`config.mk`:
```
export PLATFORM = ihp-sg13g2
export DESIGN_NAME = util_trafic_generator_pkt
export DESIGN_NICKNAME = d
export VERILOG_FILES = /design/src/rtl/util_trafic_generator_pkt.sv
export SDC_FILE = /design/constraint.sdc
export NUM_CORES = 1
export LEC_CHECK = 0
export ABC_AREA = 1
export BUFFER_PORTS_ARGS = -buffer_cell sg13g2_buf_2
export CELL_PAD_IN_SITES_DETAIL_PLACEMENT = 0
export CELL_PAD_IN_SITES_GLOBAL_PLACEMENT = 1
export CORE_MARGIN = 25
export CORE_UTILIZATION = 42
export CTS_CLUSTER_SIZE = 4
export DETAILED_ROUTE_END_ITERATION = 16
export GPL_ROUTABILITY_DRIVEN = 0
export MAX_ROUTING_LAYER = Metal4
export PLACE_DENSITY_LB_ADDON = 0.3
export SLEW_MARGIN = 10
export SYNTH_ARGS = -nofsm -noshare
export SYNTH_HDL_FRONTEND = slang
export SYNTH_SLANG_ARGS = --single-unit
```
`constraint.sdc`:
```
create_clock -name clk -period 1.97 [get_ports clk]
set_clock_uncertainty 0.2 [all_clocks]
set_input_delay 0.0985 -clock clk [delete_from_list [all_inputs] [get_ports clk]]
set_output_delay 0.0985 -clock clk [all_outputs]
set_load 0.02 [all_outputs]
```
`src/rtl/util_trafic_generator_pkt.sv`:
```
// Packetised AXI-Stream traffic generator: programmable length, gap, payload mode and round-robin tdest.
// Optional macro UTIL_TG_TUSER_EN adds m_axis_tuser carrying the packet sequence number.
module util_trafic_generator_pkt #(
    parameter int TBYTE_NUM  = 16,
    parameter int ID_WIDTH   = 5,
    parameter int DEST_WIDTH = 5,
    parameter int LEN_WIDTH  = 16,
    parameter int GAP_WIDTH  = 16
) (
    input  logic                     clk,
    input  logic                     rst,
    input  logic                     en,
    input  logic [LEN_WIDTH-1:0]     cfg_pkt_len,
    input  logic [GAP_WIDTH-1:0]     cfg_gap,
    input  logic [1:0]               cfg_mode,
    input  logic [31:0]              cfg_pattern,
    input  logic [DEST_WIDTH-1:0]    cfg_dest_num,
    output logic                     busy,
    output logic [31:0]              pkt_cnt,
    output logic                     m_axis_tvalid,
    input  logic                     m_axis_tready,
    output logic [TBYTE_NUM*8-1:0]   m_axis_tdata,
    output logic [TBYTE_NUM-1:0]     m_axis_tkeep,
    output logic                     m_axis_tlast,
    output logic [ID_WIDTH-1:0]      m_axis_tid,
    output logic [DEST_WIDTH-1:0]    m_axis_tdest
`ifdef UTIL_TG_TUSER_EN
    ,
    output logic [31:0]              m_axis_tuser
`endif
);

    localparam int DW    = TBYTE_NUM * 8;
    localparam int KB    = $clog2(TBYTE_NUM);
    localparam int LANES = TBYTE_NUM / 4;

    typedef enum logic [1:0] {S_IDLE, S_SEND, S_GAP} state_t;

    state_t                  state_q, state_d;
    logic [LEN_WIDTH-1:0]    beat_q, beat_d, last_beat_q, last_beat_d;
    logic [KB-1:0]           rem_q, rem_d;
    logic [1:0]              mode_q, mode_d;
    logic [31:0]             pattern_q, pattern_d, lfsr_q, lfsr_d, pkt_cnt_q, pkt_cnt_d;
    logic [GAP_WIDTH-1:0]    gap_q, gap_d, gap_cnt_q, gap_cnt_d;
    logic [DEST_WIDTH-1:0]   dest_num_q, dest_num_d, tdest_q, tdest_d, dest_idx_q, dest_idx_d;
    logic [DEST_WIDTH:0]     dest_inc;
    logic [LEN_WIDTH-1:0]    len_eff;
    logic [31:0]             lfsr_next;
    logic                    start, valid, hs, is_last;
    logic [7:0]              cnt_base;
    logic [DW-1:0]           cnt_data, gen_data;
    logic [TBYTE_NUM-1:0]    keep_last;

    assign len_eff   = (cfg_pkt_len == '0) ? LEN_WIDTH'(1) : cfg_pkt_len;
    assign valid     = (state_q == S_SEND);
    assign hs        = valid & m_axis_tready;
    assign is_last   = (beat_q == last_beat_q);
    // Fibonacci LFSR, taps 32,22,2,1
    assign lfsr_next = {lfsr_q[30:0], lfsr_q[31] ^ lfsr_q[21] ^ lfsr_q[1] ^ lfsr_q[0]};
    assign dest_inc  = {1'b0, tdest_q} + (DEST_WIDTH+1)'(1);

    always_comb begin
        state_d     = state_q;
        beat_d      = beat_q;
        last_beat_d = last_beat_q;
        rem_d       = rem_q;
        mode_d      = mode_q;
        pattern_d   = pattern_q;
        lfsr_d      = lfsr_q;
        pkt_cnt_d   = pkt_cnt_q;
        gap_d       = gap_q;
        gap_cnt_d   = gap_cnt_q;
        dest_num_d  = dest_num_q;
        tdest_d     = tdest_q;
        dest_idx_d  = dest_idx_q;
        start       = 1'b0;
        case (state_q)
            S_IDLE: begin
                if (en) start = 1'b1;
            end
            S_SEND: begin
                if (hs) begin
                    lfsr_d = lfsr_next;
                    if (is_last) begin
                        pkt_cnt_d  = pkt_cnt_q + 32'd1;
                        dest_idx_d = (dest_inc >= {1'b0, dest_num_q}) ? '0 : dest_inc[DEST_WIDTH-1:0];
                        if (!en)                state_d = S_IDLE;
                        else if (gap_q == '0)   start   = 1'b1;
                        else begin
                            state_d   = S_GAP;
                            gap_cnt_d = gap_q;
                        end
                    end else begin
                        beat_d = beat_q + LEN_WIDTH'(1);
                    end
                end
            end
            S_GAP: begin
                if (gap_cnt_q <= GAP_WIDTH'(1)) begin
                    if (en) start   = 1'b1;
                    else    state_d = S_IDLE;
                end else begin
                    gap_cnt_d = gap_cnt_q - GAP_WIDTH'(1);
                end
            end
            default: state_d = S_IDLE;
        endcase
        // Packet start: latch the whole configuration so mid-packet changes are ignored
        if (start) begin
            state_d     = S_SEND;
            beat_d      = '0;
            last_beat_d = (len_eff - LEN_WIDTH'(1)) >> KB;
            rem_d       = len_eff[KB-1:0];
            mode_d      = cfg_mode;
            pattern_d   = cfg_pattern;
            lfsr_d      = (cfg_pattern == '0) ? 32'd1 : cfg_pattern;
            gap_d       = cfg_gap;
            dest_num_d  = cfg_dest_num;
            tdest_d     = (dest_idx_d >= cfg_dest_num) ? '0 : dest_idx_d;
        end
    end

    always_ff @(posedge clk) begin
        if (rst) begin
            state_q     <= S_IDLE;
            beat_q      <= '0;
            last_beat_q <= '0;
            rem_q       <= '0;
            mode_q      <= '0;
            pattern_q   <= '0;
            lfsr_q      <= '0;
            pkt_cnt_q   <= '0;
            gap_q       <= '0;
            gap_cnt_q   <= '0;
            dest_num_q  <= '0;
            tdest_q     <= '0;
            dest_idx_q  <= '0;
        end else begin
            state_q     <= state_d;
            beat_q      <= beat_d;
            last_beat_q <= last_beat_d;
            rem_q       <= rem_d;
            mode_q      <= mode_d;
            pattern_q   <= pattern_d;
            lfsr_q      <= lfsr_d;
            pkt_cnt_q   <= pkt_cnt_d;
            gap_q       <= gap_d;
            gap_cnt_q   <= gap_cnt_d;
            dest_num_q  <= dest_num_d;
            tdest_q     <= tdest_d;
            dest_idx_q  <= dest_idx_d;
        end
    end

    assign cnt_base = 8'({beat_q, {KB{1'b0}}});

    generate
        for (genvar gi = 0; gi < TBYTE_NUM; gi++) begin : g_cnt
            assign cnt_data[gi*8 +: 8] = cnt_base + 8'(gi);
        end
    endgenerate

    always_comb begin
        gen_data = {LANES{pattern_q}};
        case (mode_q)
            2'd0:    gen_data = cnt_data;
            2'd1:    gen_data = {LANES{lfsr_q}};
            default: gen_data = {LANES{pattern_q}};
        endcase
    end

    assign keep_last     = (rem_q == '0) ? '1 : ~({TBYTE_NUM{1'b1}} << rem_q);
    assign busy          = (state_q != S_IDLE);
    assign pkt_cnt       = pkt_cnt_q;
    assign m_axis_tvalid = valid;
    assign m_axis_tdata  = valid ? gen_data : '0;
    assign m_axis_tkeep  = valid ? (is_last ? keep_last : '1) : '0;
    assign m_axis_tlast  = valid & is_last;
    assign m_axis_tid    = '0;
    assign m_axis_tdest  = valid ? tdest_q : '0;

`ifdef UTIL_TG_TUSER_EN
    logic [31:0] seq_q;
    always_ff @(posedge clk) begin
        if (rst)        seq_q <= '0;
        else if (start) seq_q <= pkt_cnt_d;
    end
    assign m_axis_tuser = seq_q;
`else
    // Sequence tagging disabled: no tuser port, no sequence register.
`endif

endmodule

```
`ihp-sg13g2_excerpts/config.mk`:
```
# From ihp-sg13g2/config.mk (excerpt)
# The design's config.mk overrides what is set with ?=.
export DONT_USE_CELLS += \
sg13g2_lgcp_1 \
sg13g2_sighold \
sg13g2_slgcp_1 \
sg13g2_dfrbp_2
export IO_PLACER_V ?= Metal2
export IO_PLACER_H ?= Metal3
export MIN_ROUTING_LAYER    ?= Metal2
export MAX_ROUTING_LAYER    ?= Metal5
```
`ihp-sg13g2_excerpts/tech.lef`:
```
# From ihp-sg13g2/lef/sg13g2_tech.lef (excerpt)
LAYER Metal2
  TYPE ROUTING ;
  DIRECTION VERTICAL ;
  PITCH 0.48 ;
  WIDTH 0.20 ;
END Metal2
LAYER Metal3
  TYPE ROUTING ;
  DIRECTION HORIZONTAL ;
  PITCH 0.42 ;
  WIDTH 0.20 ;
END Metal3
LAYER Metal4
  TYPE ROUTING ;
  DIRECTION VERTICAL ;
  PITCH 0.48 ;
  WIDTH 0.20 ;
END Metal4
LAYER Metal5
  TYPE ROUTING ;
  DIRECTION HORIZONTAL ;
  PITCH 0.42 ;
  WIDTH 0.20 ;
END Metal5
# From ihp-sg13g2/lef/sg13g2_stdcell.lef (excerpt)
SITE CoreSite
  CLASS CORE ;
  SIZE 0.48 BY 3.78 ;
END CoreSite
```
`ihp-sg13g2_excerpts/setRC.tcl`:
```
# From ihp-sg13g2/setRC.tcl (excerpt)
# Resistance in kohm and capacitance in pF, per um of wire. Final timing uses extracted values instead.
set_layer_rc -layer Metal2 -resistance 2.53519E-03 -capacitance 1.69121E-04
set_layer_rc -layer Metal3 -resistance 1.54329E-03 -capacitance 1.82832E-04
set_layer_rc -layer Metal4 -resistance 6.31424E-04 -capacitance 1.66454E-04
set_layer_rc -layer Metal5 -resistance 6.84051E-04 -capacitance 8.57431E-05
set_wire_rc -signal -resistance 2.07259E-03 -capacitance 1.73072E-04
set_wire_rc -clock -resistance 2.48603E-03 -capacitance 1.44812E-04
```
`ihp-sg13g2_excerpts/cells.lib`:
```
/* Parts of the Liberty data used for synthesis and timing (excerpt, values as in the source). It
   holds, for a selection of cell families, the type with the most total area after synthesis of run
   1. Some cells of the worst setup path after layout of run 1 are included. Delay tables are given
   for some arcs of that path, cut to the rows and columns near its slews and loads. Of an arc's
   conditions, only those that set its delay on the path are kept. Other cells, attributes and
   tables are omitted. */
/* ihp-sg13g2/lib/sg13g2_stdcell_typ_1p20V_25C.lib */
library (sg13g2_stdcell_typ_1p20V_25C) {
  delay_model : table_lookup;
  capacitive_load_unit (1,pf);
  leakage_power_unit : "1pW";
  time_unit : "1ns";
  voltage_unit : "1V";
  nom_temperature : 25;
  nom_voltage : 1.2;
  operating_conditions (sg13g2_stdcell_typ_1p20V_25C) {
    process : 1;
    temperature : 25;
    voltage : 1.2;
  }
  lu_table_template (TIMING_DELAY_7x7ds1) {
    variable_1 : input_net_transition;
    variable_2 : total_output_net_capacitance;
  }
  cell (sg13g2_a21oi_2) {
    area : 14.5152;
    pin (Y) {
      direction : "output";
      function : "!((A1*A2)+B1)";
      timing () {
        related_pin : "B1";
        timing_sense : negative_unate;
        timing_type : combinational;
        when : "(A1 * !A2)";
        cell_rise (TIMING_DELAY_7x7ds1) {
          index_1 ("0.0186, 0.0966");
          index_2 ("0.001, 0.0468");
          values ( \
            "0.0401992, 0.177198", \
            "0.0660543, 0.212434" \
          );
        }
      }
    }
    pin (A1) {
      direction : "input";
      capacitance : 0.00581304;
    }
    pin (A2) {
      direction : "input";
      capacitance : 0.00608028;
    }
    pin (B1) {
      direction : "input";
      capacitance : 0.00564011;
    }
  }
  cell (sg13g2_and2_1) {
    area : 9.072;
    pin (X) {
      direction : "output";
      function : "(A*B)";
      timing () {
        related_pin : "A";
        timing_sense : positive_unate;
        timing_type : combinational;
        cell_rise (TIMING_DELAY_7x7ds1) {
          index_1 ("0.0966, 0.174");
          index_2 ("0.001, 0.0234");
          values ( \
            "0.0984872, 0.168245", \
            "0.119611, 0.190195" \
          );
        }
      }
    }
    pin (A) {
      direction : "input";
      capacitance : 0.00254256;
    }
    pin (B) {
      direction : "input";
      capacitance : 0.00253612;
    }
  }
  cell (sg13g2_buf_1) {
    area : 7.2576;
    cell_leakage_power : 110.317;
    pin (X) {
      direction : "output";
      function : "A";
    }
    pin (A) {
      direction : "input";
      capacitance : 0.00226339;
    }
  }
  cell (sg13g2_dfrbpq_1) {
    area : 48.9888;
    cell_leakage_power : 510.516;
    pin (Q) {
      direction : "output";
      function : "IQ";
    }
    pin (CLK) {
      direction : "input";
      capacitance : 0.00276968;
    }
    pin (D) {
      direction : "input";
      capacitance : 0.00141962;
    }
    pin (RESET_B) {
      direction : "input";
      capacitance : 0.00508666;
    }
    ff (IQ,IQN) {
      clear : "RESET_B'";
      clocked_on : "CLK";
      next_state : "D";
    }
  }
  cell (sg13g2_nand2_1) {
    area : 7.2576;
    cell_leakage_power : 81.2456;
    pin (Y) {
      direction : "output";
      function : "!(A*B)";
    }
    pin (A) {
      direction : "input";
      capacitance : 0.00288593;
    }
    pin (B) {
      direction : "input";
      capacitance : 0.00297812;
    }
  }
  cell (sg13g2_nor2_1) {
    area : 7.2576;
    cell_leakage_power : 82.9235;
    pin (Y) {
      direction : "output";
      function : "!(A+B)";
    }
    pin (A) {
      direction : "input";
      capacitance : 0.00304068;
    }
    pin (B) {
      direction : "input";
      capacitance : 0.00291906;
    }
  }
  cell (sg13g2_nor2_2) {
    area : 10.8864;
    pin (Y) {
      direction : "output";
      function : "!(A+B)";
      timing () {
        related_pin : "B";
        timing_sense : negative_unate;
        timing_type : combinational;
        cell_rise (TIMING_DELAY_7x7ds1) {
          index_1 ("0.0966, 0.174");
          index_2 ("0.001, 0.0234");
          values ( \
            "0.0515849, 0.133242", \
            "0.062146, 0.161613" \
          );
        }
      }
    }
    pin (A) {
      direction : "input";
      capacitance : 0.00580332;
    }
    pin (B) {
      direction : "input";
      capacitance : 0.00560432;
    }
  }
  cell (sg13g2_o21ai_1) {
    area : 9.072;
    cell_leakage_power : 126.64;
    pin (Y) {
      direction : "output";
      function : "!((A1+A2)*B1)";
    }
    pin (A1) {
      direction : "input";
      capacitance : 0.00337155;
    }
    pin (A2) {
      direction : "input";
      capacitance : 0.0033406;
    }
    pin (B1) {
      direction : "input";
      capacitance : 0.00320963;
    }
  }
  cell (sg13g2_xor2_1) {
    area : 14.5152;
    pin (X) {
      direction : "output";
      function : "(A^B)";
      timing () {
        related_pin : "B";
        timing_sense : positive_unate;
        timing_type : combinational;
        when : "!A";
        cell_fall (TIMING_DELAY_7x7ds1) {
          index_1 ("0.0186, 0.0966");
          index_2 ("0.001, 0.0234");
          values ( \
            "0.0809645, 0.141876", \
            "0.112178, 0.174534" \
          );
        }
      }
    }
    pin (A) {
      direction : "input";
      capacitance : 0.00574527;
    }
    pin (B) {
      direction : "input";
      capacitance : 0.00513561;
    }
  }
}
```
=== Yosys cells after proc, flatten, opt, wreduce, memory -nomap -nowiden ===
Index checks and enable logic that the tools add are counted.

* Logic and storage cells: 118
* Output and inout port bits: 189
* Input port bits: 75
* Register bits: 179

* Bitwise logic cells: 8
* Equality and inequality tests: 18
* Add/sub/neg operators: 20
* Multiplexer cells: 37
* $lt $le $gt $ge: 3
* Shifts and indexed selects: 1
* Reductions and logical operators: 17

{| class="wikitable"
|+ Operators with widths
! kind !! number
|-
| $pmux 128 s2 || 1
|-
| $mux 16 || 9
|-
| $mux 128 || 1
|-
| $mux 32 || 4
|-
| $add 8x4->8 const B || 8
|-
| $add 32x1->32 const B || 1
|-
| $add 8x3->8 const B || 4
|-
| $logic_not 16->1 || 2
|-
| $logic_not 32->1 || 1
|-
| $pmux 16 s2 || 1
|-
| $sub 16x1->16 const B || 2
|-
| $mux 5 || 6
|-
| $reduce_and 6->1 || 3
|-
| $add 16x1->16 const B || 1
|-
| $add 8x2->8 const B || 2
|-
| $eq 16x12->1 || 1
|-
| $le 16x1->1 const B || 1
|-
| $not 16->16 || 1
|-
| $shl 16x4->16 const A || 1
|-
| $mux 2 || 6
|-
| $ne 2x2->1 const B || 6
|-
| $ne 3x3->1 const B || 3
|-
| $add 8x1->8 const B || 1
|-
| $reduce_bool 2->1 || 4
|-
| other kinds (19) || 34
|}

=== Longest topological paths before layout ===
Gate-level depths: netlist of run 1.

* Depth in word-level cells: 8
* Mapped depth: 19
* Gate-level depth less buffers: 18

=== Least setup slack after synthesis of run 1 ===
OpenSTA, ideal clock, no wires.

* Path type: flip-flop to flip-flop
* From: reg state_q[0]
* To: reg pkt_cnt_q[18] (netlist: pkt_cnt[18])
* Clock period less this slack: 1.683 ns
* Slack: 0.287 ns
* Data required time: 1.649 ns
* Setup time: 0.121 ns
* Arrival time: 1.363 ns
* Buffers on the path: 2
* Cell stages (with the launch flop): 14
* Cell sequence: dfrbpq_1 > inv_2 > nor2_2 > inv_4 > nor2_2 > nand3_1 > buf_2 > buf_4 > nor4_2 > nand2_2 > nor3_2 > and3_1 > nor2_1 > nor2_1

* Longest elaborated chain between the ends: 3

{| class="wikitable"
|+ Ends and longest elaborated chain
! what !! RTL line !! text
|-
| from (decl) || 39 || <nowiki>state_t state_q, state_d;</nowiki>
|-
| from (signal assigned) || 139 || <nowiki>state_q <= state_d;</nowiki>
|-
| $eq 2x1->1 * || 55 || <nowiki>assign valid = (state_q == S_SEND);</nowiki>
|-
| via m_axis_tvalid || 20 || <nowiki>output logic m_axis_tvalid,</nowiki>
|-
| $and 1x1->1 || 56 || <nowiki>assign hs = valid & m_axis_tready;</nowiki>
|-
| $reduce_and 3->1 (no line) * || - ||
|-
| to (signal assigned) || 146 || <nowiki>pkt_cnt_q <= pkt_cnt_d;</nowiki>
|-
| to (decl) || 43 || <nowiki>logic [31:0] pattern_q, pattern_d, lfsr_q, lfsr_d, pkt_cnt_q, pkt_cnt_d;</nowiki>
|}

Mark *: on every way through the listed nets, which the timed path passes. The rest lies on a longest branch.
A chain may end at the register's enable or synchronous reset.

=== Final worst setup path of run 1 ===
* From: in cfg_pkt_len[3]
* To: reg last_beat_q[6]

* Longest elaborated chain between the ends: 3

{| class="wikitable"
|+ Ends and longest elaborated chain
! what !! RTL line !! text
|-
| from (decl) || 13 || <nowiki>input logic [LEN_WIDTH-1:0] cfg_pkt_len,</nowiki>
|-
| $logic_not 16->1 || 54 || <nowiki>assign len_eff = (cfg_pkt_len == '0) ? LEN_WIDTH'(1) : cfg_pkt_len;</nowiki>
|-
| $mux 16 * || 54 ||
|-
| $sub 16x1->16 * || 112 || <nowiki>last_beat_d = (len_eff - LEN_WIDTH'(1)) >> KB;</nowiki>
|-
| to (signal assigned) || 141 || <nowiki>last_beat_q <= last_beat_d;</nowiki>
|-
| to (decl) || 40 || <nowiki>logic [LEN_WIDTH-1:0] beat_q, beat_d, last_beat_q, last_beat_d;</nowiki>
|}

Mark *: on every way between the ends. The rest lies on a longest branch, timed or not.

=== The excerpt's cells in the synthesized netlist of run 1 ===
{| class="wikitable"
|+ Cells by type
! library cell !! number !! total area (sq um)
|-
| dfrbpq_1 || 179 || 8769.0
|-
| nand2_1 || 187 || 1357.2
|-
| nor2_1 || 159 || 1154.0
|-
| buf_1 || 133 || 965.3
|-
| o21ai_1 || 100 || 907.2
|-
| nor2_2 || 13 || 141.5
|-
| xor2_1 || 9 || 130.6
|-
| and2_1 || 9 || 81.6
|-
| types not in the excerpt (26) || 545 || 4898.2
|-
| total || 1334 || 18404.6
|}

=== Cell delays on the worst setup path of the routed design of run 1 ===
With extracted wires. A load is pins plus wire; the timer also models wire resistance, so a delay can differ from the table's value at that load.

* Path type: input port to flip-flop
* Arrival at the input port: 0.0985 ns

{| class="wikitable"
|+ Arc by arc
! library cell !! pins !! edge in and out !! wire delay to the input (ns) !! slew at the input (ns) !! fanout !! load capacitance (pF) !! cell delay (ns) !! arrival at the output (ns)
|-
| dlygate4sd3_1 || A -> X || fall -> fall || 0.0001 || 0.0001 || 1 || 0.0040 || 0.3591 || 0.4576
|-
| buf_2 || A -> X || fall -> fall || 0.0000 || 0.0396 || 2 || 0.0132 || 0.0872 || 0.5449
|-
| nor3_1 || A -> Y || fall -> rise || 0.0001 || 0.0328 || 2 || 0.0093 || 0.1555 || 0.7005
|-
| and2_1 || A -> X || rise -> rise || 0.0001 || 0.1493 || 2 || 0.0079 || 0.1345 || 0.8350
|-
| inv_1 || A -> Y || rise -> fall || 0.0001 || 0.0474 || 1 || 0.0079 || 0.0461 || 0.8812
|-
| a21oi_2 || B1 -> Y || fall -> rise || 0.0001 || 0.0347 || 4 || 0.0198 || 0.1024 || 0.9836
|-
| nand2b_1 || B -> Y || rise -> fall || 0.0003 || 0.1057 || 3 || 0.0173 || 0.1418 || 1.1257
|-
| nor2_2 || B -> Y || fall -> rise || 0.0002 || 0.1171 || 3 || 0.0174 || 0.1176 || 1.2435
|-
| nand2_1 || A -> Y || rise -> fall || 0.0002 || 0.1008 || 2 || 0.0121 || 0.1098 || 1.3534
|-
| xor2_1 || B -> X || fall -> fall || 0.0002 || 0.0897 || 1 || 0.0028 || 0.1143 || 1.4680
|-
| dlygate4sd3_1 || A -> X || fall -> fall || 0.0000 || 0.0497 || 1 || 0.0057 || 0.3925 || 1.8605
|-
| o21ai_1 || A1 -> Y || fall -> rise || 0.0001 || 0.0443 || 1 || 0.0030 || 0.0905 || 1.9510
|}

* Arrival time: 1.9510 ns
* Data required time: 2.0093 ns
* Slack: 0.0582 ns

==> run summary, run 1 <==
The flow ran to the end, but the final reports show violations. The final reports fail on fanout limit. The average instance area after synthesis is 13.80 um^2, and the maximum vdd drop is 7.975 mV.

For the number of global-route vias before repair, the log shows 10,490. Standard cell area after detailed placement: 21,850 um^2. Summed over all cells, the static leakage comes to 1.217 uW.

The logs give 49 for the number of buffers inserted during clock tree synthesis and 59.86% for the utilization after layout. STA classifies the critical path startpoint as a primary input. After layout, the worst setup slack is 0.05825 ns.

The run gives 0 as the count of final max-slew check failures. The number of synthesized register bits was 179; the total iterations of the first detailed-routing run was 4. The logs give 0 for the max capacitance violation total and 2.01 ns for the critical path data required time. The root buffer cell chosen for the clock tree is buf_8. The first global-routing pass estimated 72,250 um of wire. The die is 259.3 um tall.

Ranked by total cell area, the synthesized netlist is headed by dfrbpq_1 48%, nand2_1 7.4%, nor2_1 6.3%, nand3_1 5.5%, buf_1 5.2%. Setup repair after global routing could not meet its margin everywhere. The total area inside the core boundary comes to 42,620 um^2. The run gives 0.02273 ns as the worst setup slack after placement. The hold violation count in the final report is 0, and the clock latency at the later pin of the worst-skew pair is 0.37 ns.

The die is 259.3 um wide. Maximum number of pins on one net before global-route repair: 17. TritonCTS built the clock tree.

The number of instances in the synthesized netlist came out at 1,334. The tree built by TritonCTS fans out to 179 sinks. Derived from the worst setup path, the maximum achievable clock frequency is 0.5231 GHz. The repair_antennas step left the layout with diodes totalling 0.

The setup violation total in the final timing report was 0. For this design the top-level I/O count stands at 264. The first routing iteration left 518 violations. The run gives 12.55% as the global router's overall resource usage. The H-tree was split into 5 levels.

The die covers 67,250 um^2. The library cell used most frequently in the layout, excluding fill and tap cells, is buf_2. Across all hold checks on the routed design, the worst slack comes to 0.07088 ns. The reg-to-reg setup timing slack was 0.07 ns; the deepest clock path buffer count was 3. Summing all non-filler instances in the final layout gives an area of 25,510 um^2. The average via count per standard cell is 5.313, and the number of fillers in the final layout is 2,369. The run gives 0 as the remaining global-route overflow. After detailed routing, the average wire length per cell comes to 25.23 um.

The library cells used most frequently in the layout, excluding fill and tap cells, are 286 x buf_2, 179 x tiehi, 177 x dfrbpq_1. STA classifies the critical path endpoint as a flip-flop. The area fraction of the dominant cell type after synthesis came out at 47.65%.

For the number of antenna violations at the first check in global routing, the log shows 0. The tap cell count came out at 0. The number of nets in the layout is 1,974, and the ratio of cells with drive above 1 in the final layout is 24.97%. The synthesized netlist occupies a cell area of 18,410 um^2. In the synthesized netlist the dominant register cell turns out to be dfrbpq_1. The count of input and output buffers came out at 258. The min-delay analysis places its worst path in the category primary input to flip-flop.

Measured against its own limit, the worst slew margin works out to 87.96%. The post-DP HPWL is 37,620 um. The count of vias placed by the detailed router was 10,150. The antenna violation net count after detailed routing was 0. Compared with the post-synthesis result, the final layout area differs by 38.62%.

The power density over cell area is 393.4 nW/um^2, and the final routed wirelength across all metal layers is 48,190 um. The number of design rule violations left after detail routing came out at 0. In this run the core area contains 54 standard-cell rows. The max-fanout violation count came out at 1.

After clock tree synthesis, the clock-pin slew on the worst setup and hold paths is 0.03 ns. The most area-hungry cell type in the Yosys netlist is dfrbpq_1. Largest driver fanout on the critical path: 4. For the endpoint arrival time on the critical path, the log shows 1.95 ns. The total power was 10,040 uW. The minimum period implied by the final worst setup slack is 1.912 ns, and the number of synthesis warnings is 1. The worst setup path is of the primary input to flip-flop kind. The final critical-path share of the clock period was 97.04%. The starting utilization of the core area was 43.18%; the proportion of synthesized chip area in sequential cells was 47.65%. The count of distinct cell types in the synthesized netlist was 34; the slew of the pin with the lowest slew margin was 0.3019 ns.
## registers in the layout (all words and copies together), names as in the netlist
signal / cells
gap_q: 16
beat_q: 16
lfsr_q: 32
state_q: 2
pattern_q: 32
mode_q: 2
dest_idx_q: 5
last_beat_q: 12
gap_cnt_q: 16
rem_q: 4
pkt_cnt: 32
tdest_q: 5
dest_num_q: 5
## repair_timing
action,CTS,global route
endpoints found under the setup margin,58,260
cloned,0,0
hold endpoints to repair,128,0
pin swaps,4,35
hold buffers,79,0
setup buffers,3,33
resized for setup,15,116
## critical path, stage by stage
cell	delay, ns
dlygate4sd3_1	0.36
buf_2	0.09
nor3_1	0.16
and2_1	0.13
inv_1	0.05
a21oi_2	0.10
nand2b_1	0.14
nor2_2	0.12
nand2_1	0.11
xor2_1	0.11
dlygate4sd3_1	0.39
o21ai_1	0.09
## stage by stage
stage | TNS, ns | cells
5_1_grt | -2.068 | 1910
2_1_floorplan | 0 | 1516
3_5_place_dp | 0 | 1736
4_1_cts | 0 | 1880
6_report | 0 | 1910
3_3_place_gp | 0 | 1736
## final timing paths
kind / startpoint / cells after the start / to
min reg2reg: dest_num_q[0] / 2 / dest_num_q[0]
max: cfg_pkt_len[3] / 12 / last_beat_q[6]
max reg2reg: beat_q[13] / 16 / pkt_cnt[20]
min: cfg_gap[5] / 4 / gap_q[5]
## synthesized netlist by cell type (19+ instances only)
cell,number
nand2_1,187
dfrbpq_1,179
nor2_1,159
inv_1,143
buf_1,133
nand3_1,112
o21ai_1,100
a21oi_1,64
nor3_1,58
xnor2_1,25
a221oi_1,21
a22oi_1,19
## layout make-up
cell class | instances | area [um^2] | area share, %
Timing Repair Buffer | 489 | 5137 | 20.13
Clock inverter | 13 | 70.76 | 0.2773
Sequential cell | 179 | 8773 | 34.38
Inverter | 149 | 865.5 | 3.392
Tie cell | 184 | 1335 | 5.234
Clock buffer | 49 | 1504 | 5.895
Multi-Input combinational cell | 847 | 7829 | 30.69
## routing by layer
metal   up-vias  global-route usage (%)  wire [um]
Metal1     5382                       -          -
Metal5        -                       -          0
Metal2     4583                   22.36      25640
Metal4        0                  0.1451       1238
Metal3      182                   14.60      21320
## logic make-up (layout without fill, tap and decap cells)
family          count (synthesis)  count (layout)  share of synthesized area (%)
flops                         179             179                          47.65
other cells                     2             184                        0.07887
xor+xnor                       34              34                          2.681
compound gates                206             206                          11.00
buf+inv                       306             700                          11.23
simple gates                  607             607                          27.37
## where the power goes
group          switching (uW)  internal (uW)  total, uW
clock                    1200           2430       3630
sequential               86.2           5150       5240
combinational             686            485       1170
Power figures use the tool's default switching activity.
==> run 2: changes to the inputs <==
--- a/config.mk
+++ b/config.mk
@@ -8,9 +8,10 @@
 export ABC_AREA = 1
 export BUFFER_PORTS_ARGS = -buffer_cell sg13g2_buf_2
 export CELL_PAD_IN_SITES_DETAIL_PLACEMENT = 0
-export CELL_PAD_IN_SITES_GLOBAL_PLACEMENT = 1
+export CELL_PAD_IN_SITES_GLOBAL_PLACEMENT = 2
 export CORE_MARGIN = 25
-export CORE_UTILIZATION = 42
+export CORE_UTILIZATION = 34
+export CTS_BUF_LIST = sg13g2_buf_16
 export CTS_CLUSTER_SIZE = 4
 export DETAILED_ROUTE_END_ITERATION = 16
 export GPL_ROUTABILITY_DRIVEN = 0
==> run 2 against run 1 <==
  * The run still ends with fanout limit unresolved
  * Largest cell class unchanged
  * Largest power group unchanged
  * Total power increased by 14%
  * Setup slack gained 0.024 ns
  * Global-route usage shrank 1.6 points
  * Via count shrank 2.2%
==> run summary, run 2 (same netlist as run 1, synthesis figures left out) <==
Endpoint kind of the worst setup timing path: a flip-flop (unchanged). The run gives 0.5298 GHz (was 0.5231 GHz) as the achievable frequency. The first-pass GRT wire length was 73,790 um (was 72,250 um); the cell count along the critical path was 11 (was 12).

The run gives 1,746 (was 1,736) as the placed instance count. Register clock-pin slew on the reported worst setup and hold paths: 0.02 ns (was 0.03 ns). The logs give 3 (unchanged) for the deepest clock path buffer count and 0 (unchanged) for the total inserted antenna cells.

The logs give 79,900 um^2 (was 67,250 um^2) for the die footprint and 1,899 (was 1,910) for the non-filler instance count after layout. The clock latency at the later pin of the worst-skew pair was 0.29 ns (was 0.37 ns). For the critical path data required time, the log shows 1.94 ns (was 2.01 ns).

Capture instance of the worst register-to-register path: pkt_cnt[30] (was pkt_cnt[20]). Worst-path cell chain: dlygate4sd3_1, buf_2, nor3_1, and2_1, inv_1, a21oi_1, nand2b_1, nor2_1, xnor2_1, dlygate4sd3_1, o21ai_1 (was dlygate4sd3_1, buf_2, nor3_1, and2_1, inv_1, a21oi_2, nand2b_1, nor2_2, nand2_1, xor2_1, dlygate4sd3_1, o21ai_1). The total iterations of the first detailed-routing run is 4 (unchanged), and the maximum vdd drop is 8.547 mV (was 7.975 mV). The number of nets in the layout was 1,963 (was 1,974); the H-tree level count was 5 (unchanged). The critical path's most frequent cell is dlygate4sd3_1 (unchanged). The ratio of cells with drive above 1 in the final layout is 21.48% (was 24.97%). The tools report the kind of launch point of the worst setup path as a primary input (unchanged). For the number of global-route vias before repair, the log shows 10,610 (was 10,490).

The average via count per standard cell was 5.227 (was 5.313); the max-fanout violation count was 1 (unchanged). The count of standard-cell rows is 61 (was 54). The number of cells on the worst reg-to-reg path was 11 (was 16). Cell at the slowest stage of the critical path: dlygate4sd3_1 (unchanged).

The biggest cell delay along the critical path was 0.39 ns (about the same); the area of the core was 53,460 um^2 (was 42,620 um^2). The power density over cell area came out at 443.0 nW/um^2 (was 393.4 nW/um^2). Category of the most critical setup path: primary input to flip-flop (unchanged).

The flow ran to the end, but the final reports show violations. The wire length per cell is 25.89 um (was 25.23 um), and the number of buffers inserted during clock tree synthesis is 49 (unchanged). For the post-DP HPWL, the log shows 39,450 um (was 37,620 um). The area added between synthesis and finish works out to 39.91% (was 38.62%). The capture point of the worst path is last_beat_q[5] (was last_beat_q[6]). The run gives 1.886 uW (was 1.217 uW) as the static leakage power. The most common cell after layout, fill and taps aside was buf_2 (unchanged).

Count of clock tree sinks: 179 (unchanged). Root buffer selected by CTS: buf_16 (was buf_8). Worst hold-check path type: primary input to flip-flop (unchanged). The count of final max-slew check failures is 0 (unchanged).

The count of vias placed by the detailed router came out at 9,927 (was 10,150). The number of antenna violations at the first check in global routing is 0 (unchanged), and the largest driver fanout on the critical path is 4 (unchanged). TritonCTS built the clock tree. Endpoint arrival time on the critical path: 1.86 ns (was 1.95 ns).

The tools report the tap cell count as 0 (unchanged). Setup repair after global routing could not meet its margin everywhere. The final routed wirelength across all metal layers is 49,160 um (was 48,190 um), and the count of input and output buffers is 258 (unchanged). The maximum number of pins on one net before global-route repair was 17 (unchanged); the minimum period implied by the final worst setup slack was 1.887 ns (was 1.912 ns). For the worst slew slack as a fraction of its limit, the log shows 88.62% (was 87.96%). The width of the die was 282.7 um (was 259.3 um); the final critical-path share of the clock period was 95.81% (was 97.04%).

The final cell area excluding filler cells is 25,750 um^2 (was 25,510 um^2). Violations in the final reports: fanout limit (unchanged). The tools report the remaining global-route overflow as 0 (unchanged). The tools report the first element of the critical path as cfg_pkt_len[5] (was cfg_pkt_len[3]). The global router's overall resource usage is 10.94% (was 12.55%), and the number of DRC violations after detailed-routing iteration 0 is 434 (was 518). The logs give 0.03682 ns (was 0.07088 ns) for the tightest hold margin and 34.43% (was 43.18%) for the starting utilization of the core area. The standard cell area after detailed placement is 21,910 um^2 (was 21,850 um^2), and the hold violation count in the final report is 0 (unchanged).

The number of design rule violations left after detail routing was 0 (unchanged); the sum of buffers and inverters on the critical path was 4 (unchanged). The tools report the origin of the critical flop-to-flop path as pkt_cnt[0] (was beat_q[13]). The slew of the pin with the lowest slew margin works out to 0.2854 ns (was 0.3019 ns). The reg-to-reg setup timing slack is 0.17 ns (was 0.07 ns), and the number of fillers in the final layout is 3,267 (was 2,369). The max capacitance violation total came out at 0 (unchanged). The die span in y works out to 282.7 um (was 259.3 um). The run gives 264 (unchanged) as the total I/O pin count. Leading cell types in the layout, fill and taps excluded: 286 x buf_2, 184 x nand2_1, 179 x dfrbpq_1, 179 x tiehi, 154 x inv_1 (was 286 x buf_2, 179 x tiehi, 177 x dfrbpq_1). For the antenna violation net count after detailed routing, the log shows 0 (unchanged).

The kind of cell adding the most delay to the critical path is buffers and inverters (unchanged). Setup violation total in the final timing report: 0 (unchanged).
==> run 2: cell count changes in the layout (fill, tap and decap cells not counted), sizes merged <==
cell	change
dlygate4sd3	-1
buf	-10
==> run 2: where the power goes <==
group | internal [uW] | switching (uW) | total, uW
registers | 5160 | 86.4 | 5250
logic | 439 | 671 | 1110
clock network | 3620 | 1430 | 5050
==> run 2: worst register-to-register path: cells and delay by family (launching register included) <==
kind                   cells  stage delay, ns
buffers and inverters      1            0.13
DFF                        1            0.21
AOI/OAI and AO/OA          1            0.06
and+or+nand+nor            9            1.08
==> run 2: timing repair <==
action                     CTS  global route
pin swaps                    1            11
setup endpoints to repair   86           197
resized for setup            9            31
hold buffers                78             0
setup buffers                0            13
hold endpoints to repair   110             0
==> run 2: layer usage <==
layer | wire length [um] | GRT usage (%) | up-vias
Metal1 | - | - | 5364
Metal2 | 27210 | 19.51 | 4501
Metal3 | 21650 | 12.83 | 62
Metal4 | 299 | 0 | 0
Metal5 | 0 | - | -
==> run 2: area by class of cell <==
cell class                 instances  area, um^2  area share (%)
sequential                       179        8769           34.05
multi-input combinational        847        7662           29.76
timing repair buffer             478        4850           18.83
clock buffer                      49        2223           8.632
tie                              184        1335           5.186
inverter                         149       840.1           3.262
clock inverter                    13       70.76          0.2748
==> run 2: worst min-delay path by stage <==
stage	slack, ns	to	start	depth (start not counted)
3_3_place_gp	0.07	gap_q[6]	cfg_gap[6]	3
5_1_grt	0.03	pkt_cnt[29]	m_axis_tready	5
2_1_floorplan	-0.002	dest_num_q[2]	cfg_dest_num[2]	2
3_5_place_dp	0.07	gap_q[9]	cfg_gap[9]	3
6_report	0.04	pkt_cnt[29]	m_axis_tready	5
4_1_cts	0.02	pkt_cnt[29]	m_axis_tready	5
==> run 2: through the flow <==
stage | util [%] | power [uW] | setup TNS (ns) | setup slack (ns)
finish | 48.17 | 11410 | 0 | 0.08263
global route | 48.17 | 11800 | -0.06671 | -0.01700
CTS | 47.71 | 11450 | 0 | 0.004665
detailed placement | 40.98 | 6256 | -0.1751 | -0.02247
global placement | 40.98 | 6251 | 0 | 0.01441
floorplan | - | 5848 | 0 | 0.2865
==> run 3: changes to the inputs <==
--- a/config.mk
+++ b/config.mk
@@ -9,7 +9,7 @@
 export BUFFER_PORTS_ARGS = -buffer_cell sg13g2_buf_2
 export CELL_PAD_IN_SITES_DETAIL_PLACEMENT = 0
 export CELL_PAD_IN_SITES_GLOBAL_PLACEMENT = 2
-export CORE_MARGIN = 25
+export CORE_MARGIN = 24
 export CORE_UTILIZATION = 34
 export CTS_BUF_LIST = sg13g2_buf_16
 export CTS_CLUSTER_SIZE = 4
==> run 3 against run 2 <==
  * Count of clock-buffer cells in the layout unchanged
  * The flow still finishes with violations (fanout limit)
  * Total power is 0.11% higher
  * Fmax grew 0.64%
  * Register-to-register slack got worse by 0.08 ns
  * First-iteration DRC count grew 8.5%
  * Design area rose by 0.29%
  * Non-clock buffer count down 1
  * Largest power group unchanged
  * Worst hold slack lost 0.029 ns
  * Largest cell class unchanged
  * Cell count is essentially flat
==> run summary, run 3 (same netlist as run 1, synthesis figures left out) <==
The run finished, with violations left. Violations in the final reports: fanout limit (unchanged). Setup repair after global routing could not meet its margin everywhere. The count of input and output buffers was 258 (unchanged); the final routed wirelength across all metal layers was 50,120 um (was 49,160 um). The total power was 11,420 uW (was 11,410 uW); the critical path data required time was 1.94 ns (about the same). The static leakage power was 1.850 uW (was 1.886 uW). The achievable frequency is 0.5332 GHz (was 0.5298 GHz). The endpoint kind of the worst setup timing path was a flip-flop (unchanged). The max capacitance violation total was 0 (unchanged); the count of final max-slew check failures was 0 (unchanged). The tools report the global router's overall resource usage as 11.19% (was 10.94%). The worst hold-check path type was primary input to flip-flop (unchanged). Final cell area excluding filler cells: 25,820 um^2 (was 25,750 um^2). The hold violation count in the final report came out at 0 (unchanged). The tools report the worst slew slack as a fraction of its limit as 88.63% (was 88.62%). The maximum vdd drop is 22.85 mV (was 8.547 mV), and the standard cell area after detailed placement is 21,840 um^2 (was 21,910 um^2).

The number of design rule violations left after detail routing was 0 (unchanged); the number of global-route vias before repair was 10,310 (was 10,610). For the die footprint, the log shows 78,770 um^2 (was 79,900 um^2). The area of the core was 52,690 um^2 (was 53,460 um^2); the count of vias placed by the detailed router was 9,905 (was 9,927). The root buffer selected by CTS is buf_16 (unchanged). The post-DP HPWL is 40,280 um (was 39,450 um). The width of the die was 280.7 um (was 282.7 um). The final critical-path share of the clock period is 95.20% (was 95.81%), and the number of fillers in the final layout is 3,115 (was 3,267).

The run gives 0 (unchanged) as the number of antenna violations at the first check in global routing. The power density over cell area is 442.3 nW/um^2 (was 443.0 nW/um^2). The count of standard-cell rows came out at 60 (was 61). The tools report the total iterations of the first detailed-routing run as 4 (unchanged). The clock latency at the later pin of the worst-skew pair was 0.29 ns (about the same). The number of nets in the layout was 1,962 (was 1,963); the number of buffers inserted during clock tree synthesis was 49 (unchanged). Kind of launch point of the worst setup path: a flip-flop (was a primary input).

The wire length per cell is 26.41 um (was 25.89 um). Leading cell types in the layout, fill and taps excluded: 283 x buf_2, 179 x tiehi, 173 x dfrbpq_1 (was 286 x buf_2, 184 x nand2_1, 179 x dfrbpq_1, 179 x tiehi, 154 x inv_1). The minimum period implied by the final worst setup slack is 1.875 ns (was 1.887 ns).

The antenna violation net count after detailed routing was 0 (unchanged). The largest driver fanout on the critical path is 8 (was 4), and the deepest clock path buffer count is 3 (unchanged). The tools report the number of DRC violations after detailed-routing iteration 0 as 471 (was 434). The category of the most critical setup path was flip-flop to flip-flop (was primary input to flip-flop). The total inserted antenna cells is 0 (unchanged), and the H-tree level count is 5 (unchanged). The first-pass GRT wire length was 73,080 um (was 73,790 um); the average via count per standard cell was 5.219 (was 5.227). For the starting utilization of the core area, the log shows 34.93% (was 34.43%). The register clock-pin slew on the reported worst setup and hold paths was 0.02 ns (about the same). Max-fanout violation count: 1 (unchanged). For the total I/O pin count, the log shows 264 (unchanged).

The run gives 49.01% (was 48.17%) as the utilization after layout. The setup violation total in the final timing report was 0 (unchanged); the die span in y was 280.7 um (was 282.7 um). The remaining global-route overflow came out at 0 (unchanged). The count of clock tree sinks was 179 (unchanged). Slew of the pin with the lowest slew margin: 0.2851 ns (was 0.2854 ns). The most common cell after layout, fill and taps aside was buf_2 (unchanged). The tools report the tap cell count as 0 (unchanged). For the endpoint arrival time on the critical path, the log shows 1.84 ns (was 1.86 ns). The area added between synthesis and finish was 40.31% (was 39.91%); the ratio of cells with drive above 1 in the final layout was 22.87% (was 21.48%).

TritonCTS built the clock tree. The tools report the maximum number of pins on one net before global-route repair as 17 (unchanged).
==> run 3: cell types whose count changed in the layout (fill, tap and decap cells not counted), moves of 3 or more <==
cell / change
nand2_1: -14
buf_2: -3
inv_2: +4
inv_1: -4
dfrbpq_2: +6
buf_4: -5
buf_1: +7
a21oi_2: +5
a21oi_1: -5
dfrbpq_1: -6
nand2_2: +14
==> run 3: area by class of cell <==
cell class	count	area (um^2)	share of cell area, %
Inverter	149	854.6	3.309
Multi-Input combinational cell	847	7753	30.02
Tie cell	184	1335	5.171
Timing Repair Buffer	477	4808	18.62
Sequential cell	179	8780	34.00
Clock inverter	13	70.76	0.2740
Clock buffer	49	2223	8.607
==> run 3: final timing paths <==
kind / from / to / slack (ns) / cells after the start
min: m_axis_tready / pkt_cnt[28] / 0.008 / 5
max reg2reg: beat_q[11] / tdest_q[3] / 0.09 / 18
max: beat_q[11] / tdest_q[3] / 0.09 / 18
min reg2reg: pkt_cnt[20] / pkt_cnt[20] / 0.10 / 2
==> run 3: routing by layer <==
| metal | vias to the layer above | part of all wire (%) | routed length [um] | global-route usage [%] |
|---|---|---|---|---|
| Metal1 | 5354 | - | - | - |
| Metal2 | 4408 | 53 | 26780 | 20.25 |
| Metal3 | 143 | 45 | 22410 | 12.88 |
| Metal4 | 0 | 1.9 | 929 | 0 |
| Metal5 | - | 0 | 0 | - |
==> run 3: worst max-delay path, stage by stage, from the launching register on <==
cell and delay [ns]:
dfrbpq_1 0.19, xnor2_1 0.12, nand3_1 0.11, nor2_2 0.11
nand3_1 0.11, buf_4 0.11, buf_2 0.08, buf_8 0.08
buf_8 0.08, nor2_1 0.06, nand2_1 0.09, nand2_2 0.06
nand2_1 0.05, nand2_1 0.05, nor2_1 0.04, nand2_2 0.04
nand2_2 0.08, nand2_1 0.05, nand2_1 0.05
==> run 3: power by group <==
| group | switching, uW | internal (uW) | total (uW) |
|---|---|---|---|
| logic | 683 | 434 | 1120 |
| clock network | 1430 | 3620 | 5060 |
| registers | 83.9 | 5160 | 5250 |
==> run 3: repair_timing <==
action	in CTS	in global routing
hold buffers	77	0
pin swaps	4	18
hold endpoints to repair	107	0
cloned	0	0
setup buffers	5	12
setup endpoints to repair	46	174
resized for setup	10	68
==> run 3: through the flow <==
| step | std cells | worst slack, ns | setup TNS [ns] | hold WS, ns |
|---|---|---|---|---|
| final | 1898 | 0.09456 | 0 | 0.007605 |
| after global placement | 1741 | 0.03879 | 0 | 0.06661 |
| after CTS | 1886 | 0.01839 | 0 | 0.05418 |
| after detailed placement | 1742 | -0.1625 | -4.028 | 0.06710 |
| after floorplan | 1516 | 0.2865 | 0 | -0.002109 |
| after global routing | 1898 | -0.04215 | -0.2560 | 0.01319 |
